### config.mk
export PLATFORM = ihp-sg13g2
export DESIGN_NAME = alu_accumulator
export DESIGN_NICKNAME = d
export VERILOG_FILES = /design/src/rtl/alu_accumulator.sv
export SDC_FILE = /design/constraint.sdc
export NUM_CORES = 1
export LEC_CHECK = 0
export BUFFER_PORTS_ARGS = -buffer_cell sg13g2_buf_2
export CAP_MARGIN = 20
export CORE_UTILIZATION = 50
export CTS_CLUSTER_DIAMETER = 30
export DETAILED_ROUTE_END_ITERATION = 8
export PLACE_DENSITY = 0.71
export RECOVER_POWER = 25
export SLEW_MARGIN = 20
export SYNTH_ARGS = -nofsm -noshare
export SYNTH_HDL_FRONTEND = slang
export SYNTH_SLANG_ARGS = --single-unit
### constraint.sdc
create_clock -name clk -period 1.7 [get_ports clk]
set_input_delay 0.425 -clock clk [delete_from_list [all_inputs] [get_ports clk]]
set_output_delay 0.425 -clock clk [all_outputs]
set_load 0.1 [all_outputs]
### src/rtl/alu_accumulator.sv
// Accumulating stage behind the 8-bit lab ALU: registers each result, feeds the
// low nibble back as operand B, and runs a 4-step shift-add multiply for func 7.
//
// state | meaning
// IDLE  | ready for a request; single-cycle ops complete here
// MUL   | shift-add multiply in progress, requests refused
module alu_accumulator #(
  parameter int MUL_STEPS = 4
) (
  input  logic       clk,
  input  logic       reset,
  input  logic       in_valid,
  output logic       in_ready,
  input  logic [3:0] a_in,
  input  logic [2:0] func,
  output logic [7:0] result,
  output logic [3:0] b_fb,
  output logic       out_valid
);

  typedef enum logic {IDLE = 1'b0, MUL = 1'b1} state_t;

  localparam logic [1:0] CNT_LAST = 2'(MUL_STEPS - 1);

  state_t     state_q, state_d;
  logic [3:0] a_q, b_q;
  logic [7:0] pp_q;
  logic [1:0] cnt_q;

  logic       accept;
  logic       mul_last;
  logic [3:0] b_cur;
  logic [4:0] rc_sum;
  logic       rc_carry;
  logic [7:0] alu_out;
  logic [7:0] step_add;
  logic [7:0] pp_next;

  assign b_cur    = result[3:0];
  assign b_fb     = result[3:0];
  assign accept   = in_valid & in_ready;
  assign mul_last = (state_q == MUL) && (cnt_q == CNT_LAST);

  // 4-bit ripple-carry chain; func 2 uses '+' and must match it bit for bit
  always_comb begin
    rc_sum   = 5'b0;
    rc_carry = 1'b0;
    for (int i = 0; i < 4; i++) begin
      rc_sum[i] = a_in[i] ^ b_cur[i] ^ rc_carry;
      rc_carry  = (a_in[i] & b_cur[i]) | (rc_carry & (a_in[i] ^ b_cur[i]));
    end
    rc_sum[4] = rc_carry;
  end

  always_comb begin
    alu_out = 8'h00;
    unique case (func)
      3'd0: alu_out = {3'b0, 5'(a_in) + 5'd1};
      3'd1: alu_out = {3'b0, rc_sum};
      3'd2: alu_out = {3'b0, 5'(a_in) + 5'(b_cur)};
      3'd3: alu_out = {a_in | b_cur, a_in ^ b_cur};
      3'd4: alu_out = {7'b0, |{a_in, b_cur}};
      3'd5: alu_out = {a_in, b_cur};
      3'd6: alu_out = a_in[3] ? 8'h00 : ({4'b0, b_cur} << a_in[2:0]);
      default: alu_out = 8'h00;
    endcase
  end

  assign step_add = a_q[cnt_q] ? ({4'b0, b_q} << cnt_q) : 8'h00;
  assign pp_next  = pp_q + step_add;

  always_ff @(posedge clk) begin
    if (reset) state_q <= IDLE;
    else       state_q <= state_d;
  end

  always_comb begin
    state_d = state_q;
    unique case (state_q)
      IDLE: if (accept && func == 3'd7) state_d = MUL;
      MUL:  if (mul_last)               state_d = IDLE;
      default: state_d = IDLE;
    endcase
  end

  always_comb begin
    in_ready = (state_q == IDLE);
  end

  always_ff @(posedge clk) begin
    if (reset) begin
      result    <= 8'h00;
      out_valid <= 1'b0;
      a_q       <= 4'h0;
      b_q       <= 4'h0;
      pp_q      <= 8'h00;
      cnt_q     <= 2'd0;
    end else begin
      out_valid <= 1'b0;
      if (accept) begin
        a_q   <= a_in;
        b_q   <= b_cur;
        pp_q  <= 8'h00;
        cnt_q <= 2'd0;
        if (func != 3'd7) begin
          result    <= alu_out;
          out_valid <= 1'b1;
        end
      end else if (state_q == MUL) begin
        pp_q  <= pp_next;
        cnt_q <= cnt_q + 2'd1;
        if (mul_last) begin
          result    <= pp_next;
          out_valid <= 1'b1;
        end
      end
    end
  end

endmodule
==> results.toml, run 1 <==
[run_status]
status = "completed"

[pwr]
power_leakage_uw = 0.284
p_per_area_mw_per_mm2 = 255
ir_worst_vdd_mv = 2.77
fin_total_pwr_uw = 1470

[floorplanning]
rows = 26
die_y_um = 137
initial_core_util = 0.521
die-area_mm2 = 0.0187
ioPinCount = 24
core-area_mm2 = 0.00995
die_x_um = 137
tap_cells = 0

[global_route]
grt_pass1_vias = 2876
grt_usage = 0.0766
gr-total-overflow = 0
antenna_found_initial = 0
grt_pass1_wl_mm = 17.2
grt_start_max_net_pins = 9

[routing]
firstDrtPassIters = 4
vias = 3020
wl_metal4_um = 542
drt_iter0_drc = 263
routed_wirelength_mm = 10.7
ant_nets = 0
metal3_length_mm = 4.40
drc_errors = 0
wl_metal2_mm = 5.75
via_per_inst = 6.23
wl_per_cell_um = 22.0

[clock_tree]
cts-htree-levels = 2
path_clk_slew_ps = 60
clkSinkCount = 28
cts_root_buffer = "buf_4"
clock_latency_ps = 200
cts_tree = "done"
clk_path_buf_depth = 2
numCtsBuffers = 5

[sta]
report.final.setup_viol = 0
period_minus_slack_ps = 1640
fmax_ghz = 0.611
drv_fanout = 0
rsz0062_at_grt = "true"
worstMarginPinSlew_ps = 432
fin_skew_ps = 4.94
finalWorstSetupSlack_ps = 63.0
slew_viol_final = 0
finalCritPeriodShare = 0.963
relSlewSlack = 0.828
finalHoldViolations = 0

[finish]
layout.nets = 497
drive_above_1_share = 0.0928
layout.cells.non_filler = 485
utilization = 0.578
syn2layout_area_growth_pct = 10.9
num_antenna_cells = 0
fillerInstances = 575
regArea_mm2 = 0.00138
multi_input_area_mm2 = 0.00329

[critical_path]
worstReg2RegStart = "b_q[0]$_SDFFE_PP0P_"
start_kind = "flop"
r2r_setup_slack_ps = 60
cp_max_fo = 5
worstReg2RegEnd = "pp_q[6]$_SDFFE_PP0P_"
crit_required_ps = 1790
crit_path_end_kind = "flop"
path_class = "flop to flop"
rr_worst_depth = 10
critPathArrivalTime_ps = 1730

[logic_synthesis]
synth_xor_area_frac = 0.0560
synth_ff_type = "dfrbpq_1"
synth_cell_type_count = 38
yosysSeqAreaShare = 0.264
yosys_warnings = 1
synthSimpleGateAreaFrac = 0.309
netlist_area_mm2 = 0.00519
yosys-top-cells-area = "dfrbpq_1 26%, nand2_1 6.3%, a21oi_1 5.9%, o21ai_1 4.9%, a221oi_1 4.8%"
synth_comb_area_leader = "simple AND/OR/NAND/NOR gates"
synth-seq-cells = 28
synth_compound_area_frac = 0.223
yosys.area.top_type = "dfrbpq_1"
synth_commonest_cells = "45 x nand2_1, 34 x a21oi_1, 34 x buf_1, 34 x nor2_1"
synth.most_common_cell = "nand2_1"
yosys.area.top_type_share = 0.264
syn_avg_cell_area_um2 = 12.7
synthMuxAreaShare = 0.0430
netlist_instances = 410

[placement]
dp_slack_ps = 17.6
port_buffers = 23
dp_cells = 466
place_congestion = 0.518
dp_hpwl_mm = 8.55

[hold_path]
hp-start = "result[5]$_SDFFE_PP0P_"
hold_class = "flop to flop"
holdPathStages = 2
min_delay_worst_endpoint = "result[5]$_SDFFE_PP0P_"

[run]
maxCapViolCount = 0
==> timing repair <==
item	4_1_cts	5_1_grt
endpoints found under the setup margin	3	8
setup buffers	0	14
gates resized for setup	1	12
hold buffers	0	0
pin swaps	0	17
==> how the worst max path moves through the flow <==
stage | from | endpoint | slack, ps | cells past startpoint
after global placement | cnt_q[0]$_SDFFE_PP0P_ | result[5]$_SDFFE_PP0P_ | 40 | 10
after CTS | cnt_q[0]$_SDFFE_PP0P_ | result[5]$_SDFFE_PP0P_ | 10 | 10
final | b_q[0]$_SDFFE_PP0P_ | pp_q[6]$_SDFFE_PP0P_ | 60 | 10
after floorplan | func[1] | result[4]$_SDFFE_PP0P_ | 20 | 10
after detailed placement | cnt_q[0]$_SDFFE_PP0P_ | result[5]$_SDFFE_PP0P_ | 20 | 10
after global routing | b_q[0]$_SDFFE_PP0P_ | pp_q[6]$_SDFFE_PP0P_ | -70 | 10
==> registers in the layout, indices dropped and copies added (netlist names) <==
name and cells:
pp_q 8, result 8, cnt_q 2, b_q 4
state_q 1, a_q 4, out_valid 1
==> area by class of cell <==
cell class,count,area share
tie cells,28,0.0353
multi-input cells,318,0.571
flip-flops and latches,28,0.240
inverters,20,0.0192
clock buffers,5,0.0126
repair buffers,86,0.122
==> cells by family after synthesis <==
| kind of cell | after synthesis |
|---|---|
| simple gates | 180 |
| compound gates | 108 |
| buf+inv | 63 |
| flops | 28 |
| xor+xnor | 20 |
| mux | 10 |
| other cells | 1 |
==> cell usage in the layout, fill, tap and decap left out, drive strengths merged, types with 14 or more instances in the layout <==
cell / instances
buf: 91
nand2: 46
nor2: 35
a21oi: 34
o21ai: 28
tiehi: 28
dfrbpq: 28
nand3: 22
inv: 20
and2: 19
a21o: 17
a221oi: 17
nor3: 15
xnor2: 14
==> where the power goes <==
| part | total [uW] | switching (uW) | internal (uW) |
|---|---|---|---|
| Sequential | 930 | 16.4 | 913 |
| Clock | 262 | 153 | 109 |
| Combinational | 275 | 192 | 83.5 |
| Total | 1470 | 361 | 1110 |
==> critical path, cell delays in order (launching register included) <==
cell and delay, ps:
dfrbpq_2 230, buf_8 90, nand3_1 70, a21o_1 150, a221oi_1 160, buf_2 130, a221oi_1 70, or4_2 270
a221oi_1 180, xnor2_1 130, nor2_1 40
==> routing by layer <==
metal,vias up,part of all wire,GRT usage
Metal4,0,0.051,0.00172
Metal3,99,0.41,0.110
Metal2,1351,0.54,0.208
Metal5,-,0,0
Metal1,1570,-,-
==> metrics by stage <==
stage	instance area [um^2]	setup TNS [ps]	hold WS [ps]
after floorplan	5380	0	307
after global placement	5530	0	325
after detailed placement	5530	0	327
after CTS	5600	0	342
after global routing	5760	-187	356
final	5760	0	334
(Power assumes the default switching activity.)
==> run 2: changes to the inputs <==
- CORE_ASPECT_RATIO: default -> 1.1
==> run 2 against run 1 <==
First-iteration DRC count rose by 13%. Count of clock-buffer cells in the layout is the same. Via count rose by 0.26%. Largest cell class unchanged. Combinational power barely moved. Cell count down 0.82%. Worst setup slack improved by 33 ps. Clock power is 2% lower. Routed wire length is 1.6% lower. Cell area down 0.79%.
==> results.toml, run 2 (synthesis results as in run 1) <==
[finish]
fillerInstances = 578
reg.largest.list = "pp_q (8), result (8)"
layout.cells.non_filler = 481
final_common_cell = "buf_1"
num_antenna_cells = 0
layout.nets = 493
final_cell_mix = "57 x buf_1, 45 x nand2_1, 34 x a21oi_1"
syn2layout_area_growth_pct = 10.1
drive_above_1_share = 0.106

[sta]
report.final.setup_viol = 0
finalHoldViolations = 0
fmax_ghz = 0.623
finalWorstSetupSlack_ps = 95.9
finalCritPeriodShare = 0.944
fin_skew_ps = 4.42
slew_viol_final = 0
period_minus_slack_ps = 1600
worstMarginPinSlew_ps = 433
relSlewSlack = 0.827
drv_fanout = 0
rsz0062_at_grt = "true"

[routing]
firstDrtPassIters = 4
vias = 3028
routed_wirelength_mm = 10.5
drt_iter0_drc = 298
ant_nets = 0
via_per_inst = 6.30
drc_errors = 0
wl_per_cell_um = 21.9

[floorplanning]
core-area_mm2 = 0.00985
tap_cells = 0
rows = 27
ioPinCount = 24
die_x_um = 132
die-area_mm2 = 0.0187
initial_core_util = 0.527
die_y_um = 142

[pwr]
ir_worst_vdd_mv = 3.73
p_per_area_mw_per_mm2 = 256
fin_total_pwr_uw = 1460
power_leakage_uw = 0.278

[critical_path]
crit_path_end_kind = "flop"
cp_max_fo = 8
critPathArrivalTime_ps = 1660
crit_chain = "nand3b_1, a21o_1, a221oi_1, buf_2, a221oi_1, nor3_2, buf_8, nor2_2, mux2_1, a221oi_1"
r2r_setup_slack_ps = 100
path_class = "flop to flop"
timing.critical_path.buf_inv = 2
crit_required_ps = 1760
slowest_delay_ps = 220
cp_slowest_cell = "dfrbpq_2"
start_kind = "flop"
crit_top_cell = "a221oi_1"
cpLargestDelayFamily = "compound AO/OA/AOI/OAI gates"

[run]
maxCapViolCount = 0

[clock_tree]
path_clk_slew_ps = 50
numCtsBuffers = 5
clk_path_buf_depth = 2
cts_hold_buf = 0
cts_root_buffer = "buf_4"
cts-htree-levels = 2
clkSinkCount = 28
clock_latency_ps = 200
cts_tree = "done"

[global_route]
grt_usage = 0.0780
gr-total-overflow = 0
grt_pass1_vias = 2950
antenna_found_initial = 0
grt_pass1_wl_mm = 17.1
grt_start_max_net_pins = 9

[placement]
dp_hpwl_mm = 8.35
place_congestion = 0.474
dp_cells = 467
dp_slack_ps = -35.3
port_buffers = 23

[hold_path]
hold_class = "flop to flop"

[run_status]
status = "completed"
-- run 2: cell count changes in the layout (fill, tap and decap cells not counted) --
cell,before,now
nor4_2,1,0
buf_8,2,1
nor4_1,4,5
buf_1,63,57
buf_4,6,5
dfrbpq_2,6,10
dfrbpq_1,22,18
nor2_1,34,33
nor2_2,1,2
buf_2,20,24
-- run 2: path summary, 6_finish.rpt --
kind | cells after the start | start | endpoint
setup reg to reg | 10 | cnt_q[1]$_SDFFE_PP0P_ | result[6]$_SDFFE_PP0P_
hold / removal | 2 | result[2]$_SDFFE_PP0P_ | b_q[2]$_SDFFE_PP0P_
hold reg to reg | 2 | result[2]$_SDFFE_PP0P_ | b_q[2]$_SDFFE_PP0P_
setup / recovery | 10 | cnt_q[1]$_SDFFE_PP0P_ | result[6]$_SDFFE_PP0P_
-- run 2: where the power goes --
part	total [uW]	internal (uW)	switching [uW]
Sequential	931	915	15.3
Combinational	274	83.8	190
Clock	258	109	149
Total	1460	1110	354
-- run 2: through the flow --
step | instance area [um^2] | hold WS (ps) | utilization | TNS, ps
final | 5710 | 329 | 0.580 | 0
after global routing | 5710 | 364 | 0.580 | -73.7
after CTS | 5620 | 337 | 0.570 | 0
after detailed placement | 5540 | 321 | 0.563 | -35.3
after global placement | 5540 | 306 | 0.563 | -18.0
after floorplan | 5380 | 307 | - | 0
-- run 2: cell type report --
class                   count  area, um^2  share of cell area
flip-flops and latches     28        1390               0.243
repair buffers             82         655               0.115
tie cells                  28         203              0.0356
inverters                  20         111              0.0194
clock buffers               5        72.6              0.0127
multi-input cells         318        3280               0.574
-- run 2: worst register-to-register path, stage by stage (launching register included) --
cell and delay [ps]:
dfrbpq_2 220, nand3b_1 110, a21o_1 150, a221oi_1 170, buf_2 130, a221oi_1 70
nor3_2 160, buf_8 120, nor2_2 40, mux2_1 120, a221oi_1 160
-- run 2: repair_timing --
item                       in CTS  in global routing
setup endpoints to repair       0                  7
gates resized for setup         0                 16
setup buffers                   0                  9
-- run 2: metal layers --
metal,global-route usage,wire (um),part of all wire,up-vias
Metal3,0.111,4170,0.40,137
Metal4,0.00512,961,0.091,5
Metal1,-,-,-,1560
Metal5,0,13,0.0012,-
Metal2,0.210,5370,0.51,1326
==> run 3: changes to the inputs <==
- MAX_ROUTING_LAYER: default -> Metal4
- PLACE_DENSITY: 0.71 -> 0.68
==> run 3 against run 2 <==
Register-to-register slack is essentially flat. First-iteration DRC count shrank 24%. Worst setup slack lost 14 ps. Total power shrank 0.58%. Combinational power is essentially flat. Sequential power is essentially flat. Count of clock-buffer cells in the layout is the same. Largest power group unchanged.
==> results.toml, run 3 (synthesis results as in run 1) <==
[critical_path]
r2r_setup_slack_ps = 80
crit_required_ps = 1780
worstReg2RegEnd = "pp_q[5]$_SDFFE_PP0P_"
cp_max_fo = 8
worstReg2RegStart = "b_q[0]$_SDFFE_PP0P_"
crit_chain = "buf_2, and2_1, mux4_1, nor4_1, or3_1, nor3_2, buf_8, xor2_1, nand4_1, nand2b_1"
cp_slowest_cell = "dfrbpq_2"
cpLargestDelayFamily = "simple AND/OR/NAND/NOR gates"
slowest_delay_ps = 230
rr_worst_depth = 10
timing.critical_path.buf_inv = 2
start_kind = "flop"
critPathArrivalTime_ps = 1700
crit_path_end_kind = "flop"
path_class = "flop to flop"

[finish]
final_area_mm2 = 0.00572
reg.largest.list = "pp_q (8), result (8)"
final_cell_mix = "51 x buf_1, 45 x nand2_1, 34 x nor2_1, 34 x a21oi_1, 29 x buf_2"
layout.nets = 493
multi_input_area_mm2 = 0.00327
regArea_mm2 = 0.00139
syn2layout_area_growth_pct = 10.3
drive_above_1_share = 0.114
final_common_cell = "buf_1"
num_antenna_cells = 0
fillerInstances = 569

[hold_path]
min_delay_worst_endpoint = "a_q[2]$_SDFFE_PP0P_"
hp-start = "a_q[2]$_SDFFE_PP0P_"
holdPathStages = 2
hold_class = "flop to flop"

[sta]
period_minus_slack_ps = 1620
drv_fanout = 0
finalCritPeriodShare = 0.952
relSlewSlack = 0.828
finalSetupTns_ps = 0
report.final.setup_viol = 0
worstMarginPinSlew_ps = 430
rsz0062_at_grt = "true"
slew_viol_final = 0
fin_skew_ps = 3.97
finalHoldViolations = 0
fmax_ghz = 0.618

[pwr]
p_per_area_mw_per_mm2 = 254
p_switching_uw = 345
p_sw_frac = 0.237
clkPwrFrac = 0.170
internal_power_uw = 1110
power_leakage_uw = 0.276
ir_worst_vdd_mv = 7.81
power_frac_seq = 0.640
pwr-share-comb = 0.190

[global_route]
grt_start_max_net_pins = 9
antenna_found_initial = 0
grt_pass1_vias = 2874
grt_pass1_wl_mm = 17.3
gr-total-overflow = 0
grt_usage = 0.112

[clock_tree]
cts_tree = "done"
path_clk_slew_ps = 50
clk_path_buf_depth = 2
cts_root_buffer = "buf_4"
numCtsBuffers = 5
cts-htree-levels = 2
clkSinkCount = 28
clock_latency_ps = 200

[run_status]
status = "completed"

[placement]
dp_hpwl_mm = 8.75
placed_area_mm2 = 0.00554
place_congestion = 0.619
port_buffers = 23

[routing]
wl_metal2_mm = 5.81
via_per_inst = 6.36
drt_iter0_drc = 227
metal3_length_mm = 4.44
drc_errors = 0
firstDrtPassIters = 4
wl_metal4_um = 682
ant_nets = 0
routed_wirelength_mm = 10.9
wl_per_cell_um = 22.7
vias = 3059

[floorplanning]
die-area_mm2 = 0.0187
die_x_um = 132
ioPinCount = 24
die_y_um = 142
tap_cells = 0
rows = 27
core-area_mm2 = 0.00985
initial_core_util = 0.527

[run]
maxCapViolCount = 0
-- run 3: worst max path at each step --
stage | startpoint | end | slack [ps] | cells after the start
floorplan | func[1] | result[4]$_SDFFE_PP0P_ | 20 | 10
global placement | func[1] | result[2]$_SDFFE_PP0P_ | 30 | 10
detailed placement | b_q[0]$_SDFFE_PP0P_ | pp_q[5]$_SDFFE_PP0P_ | 5 | 10
CTS | cnt_q[1]$_SDFFE_PP0P_ | pp_q[5]$_SDFFE_PP0P_ | 9 | 10
global route | b_q[0]$_SDFFE_PP0P_ | pp_q[5]$_SDFFE_PP0P_ | -60 | 10
finish | b_q[0]$_SDFFE_PP0P_ | pp_q[5]$_SDFFE_PP0P_ | 80 | 10
-- run 3: area by class of cell --
cell class              instances  share of cell area
inverters                      20              0.0193
tie cells                      28              0.0355
clock buffers                   5              0.0127
multi-input cells             318               0.572
flip-flops and latches         28               0.243
repair buffers                 82               0.117
-- run 3: power groups by stage --
stage | clock, uW | sequential (uW) | combinational, uW
floorplan | 0 | 977 | 170
global placement | 0 | 942 | 271
detailed placement | 0 | 942 | 273
CTS | 267 | 928 | 274
global route | 286 | 932 | 300
finish | 247 | 931 | 276
-- run 3: per-stage QoR --
step,power [uW],instances,utilization,setup slack [ps],hold slack (ps)
final,1450,481,0.581,82.2,340
after global routing,1520,481,0.581,-59.3,368
after CTS,1470,471,0.571,9.23,350
after detailed placement,1210,466,0.563,4.79,335
after global placement,1210,466,0.563,25.5,324
after floorplan,1150,437,-,24.2,307
-- run 3: per-layer routing --
metal,track usage,share of wire,vias to the layer above
Metal5,-,0,-
Metal4,0.00307,0.062,0
Metal3,0.109,0.41,120
Metal2,0.224,0.53,1373
Metal1,-,-,1566
-- run 3: repair_timing --
action,4_1_cts,5_1_grt
hold buffers,0,0
setup buffers,0,10
gates cloned,0,0
pin swaps,0,10
setup endpoints to repair,1,7
gates resized for setup,3,13
-- run 3: worst register-to-register path, delay by kind of cell (launching register included) --
| kind | cells | stage delay [ps] |
|---|---|---|
| DFF | 1 | 230 |
| buffers and inverters | 2 | 230 |
| muxes | 1 | 210 |
| and+or+nand+nor | 6 | 700 |
| xor gates and xnor gates | 1 | 140 |
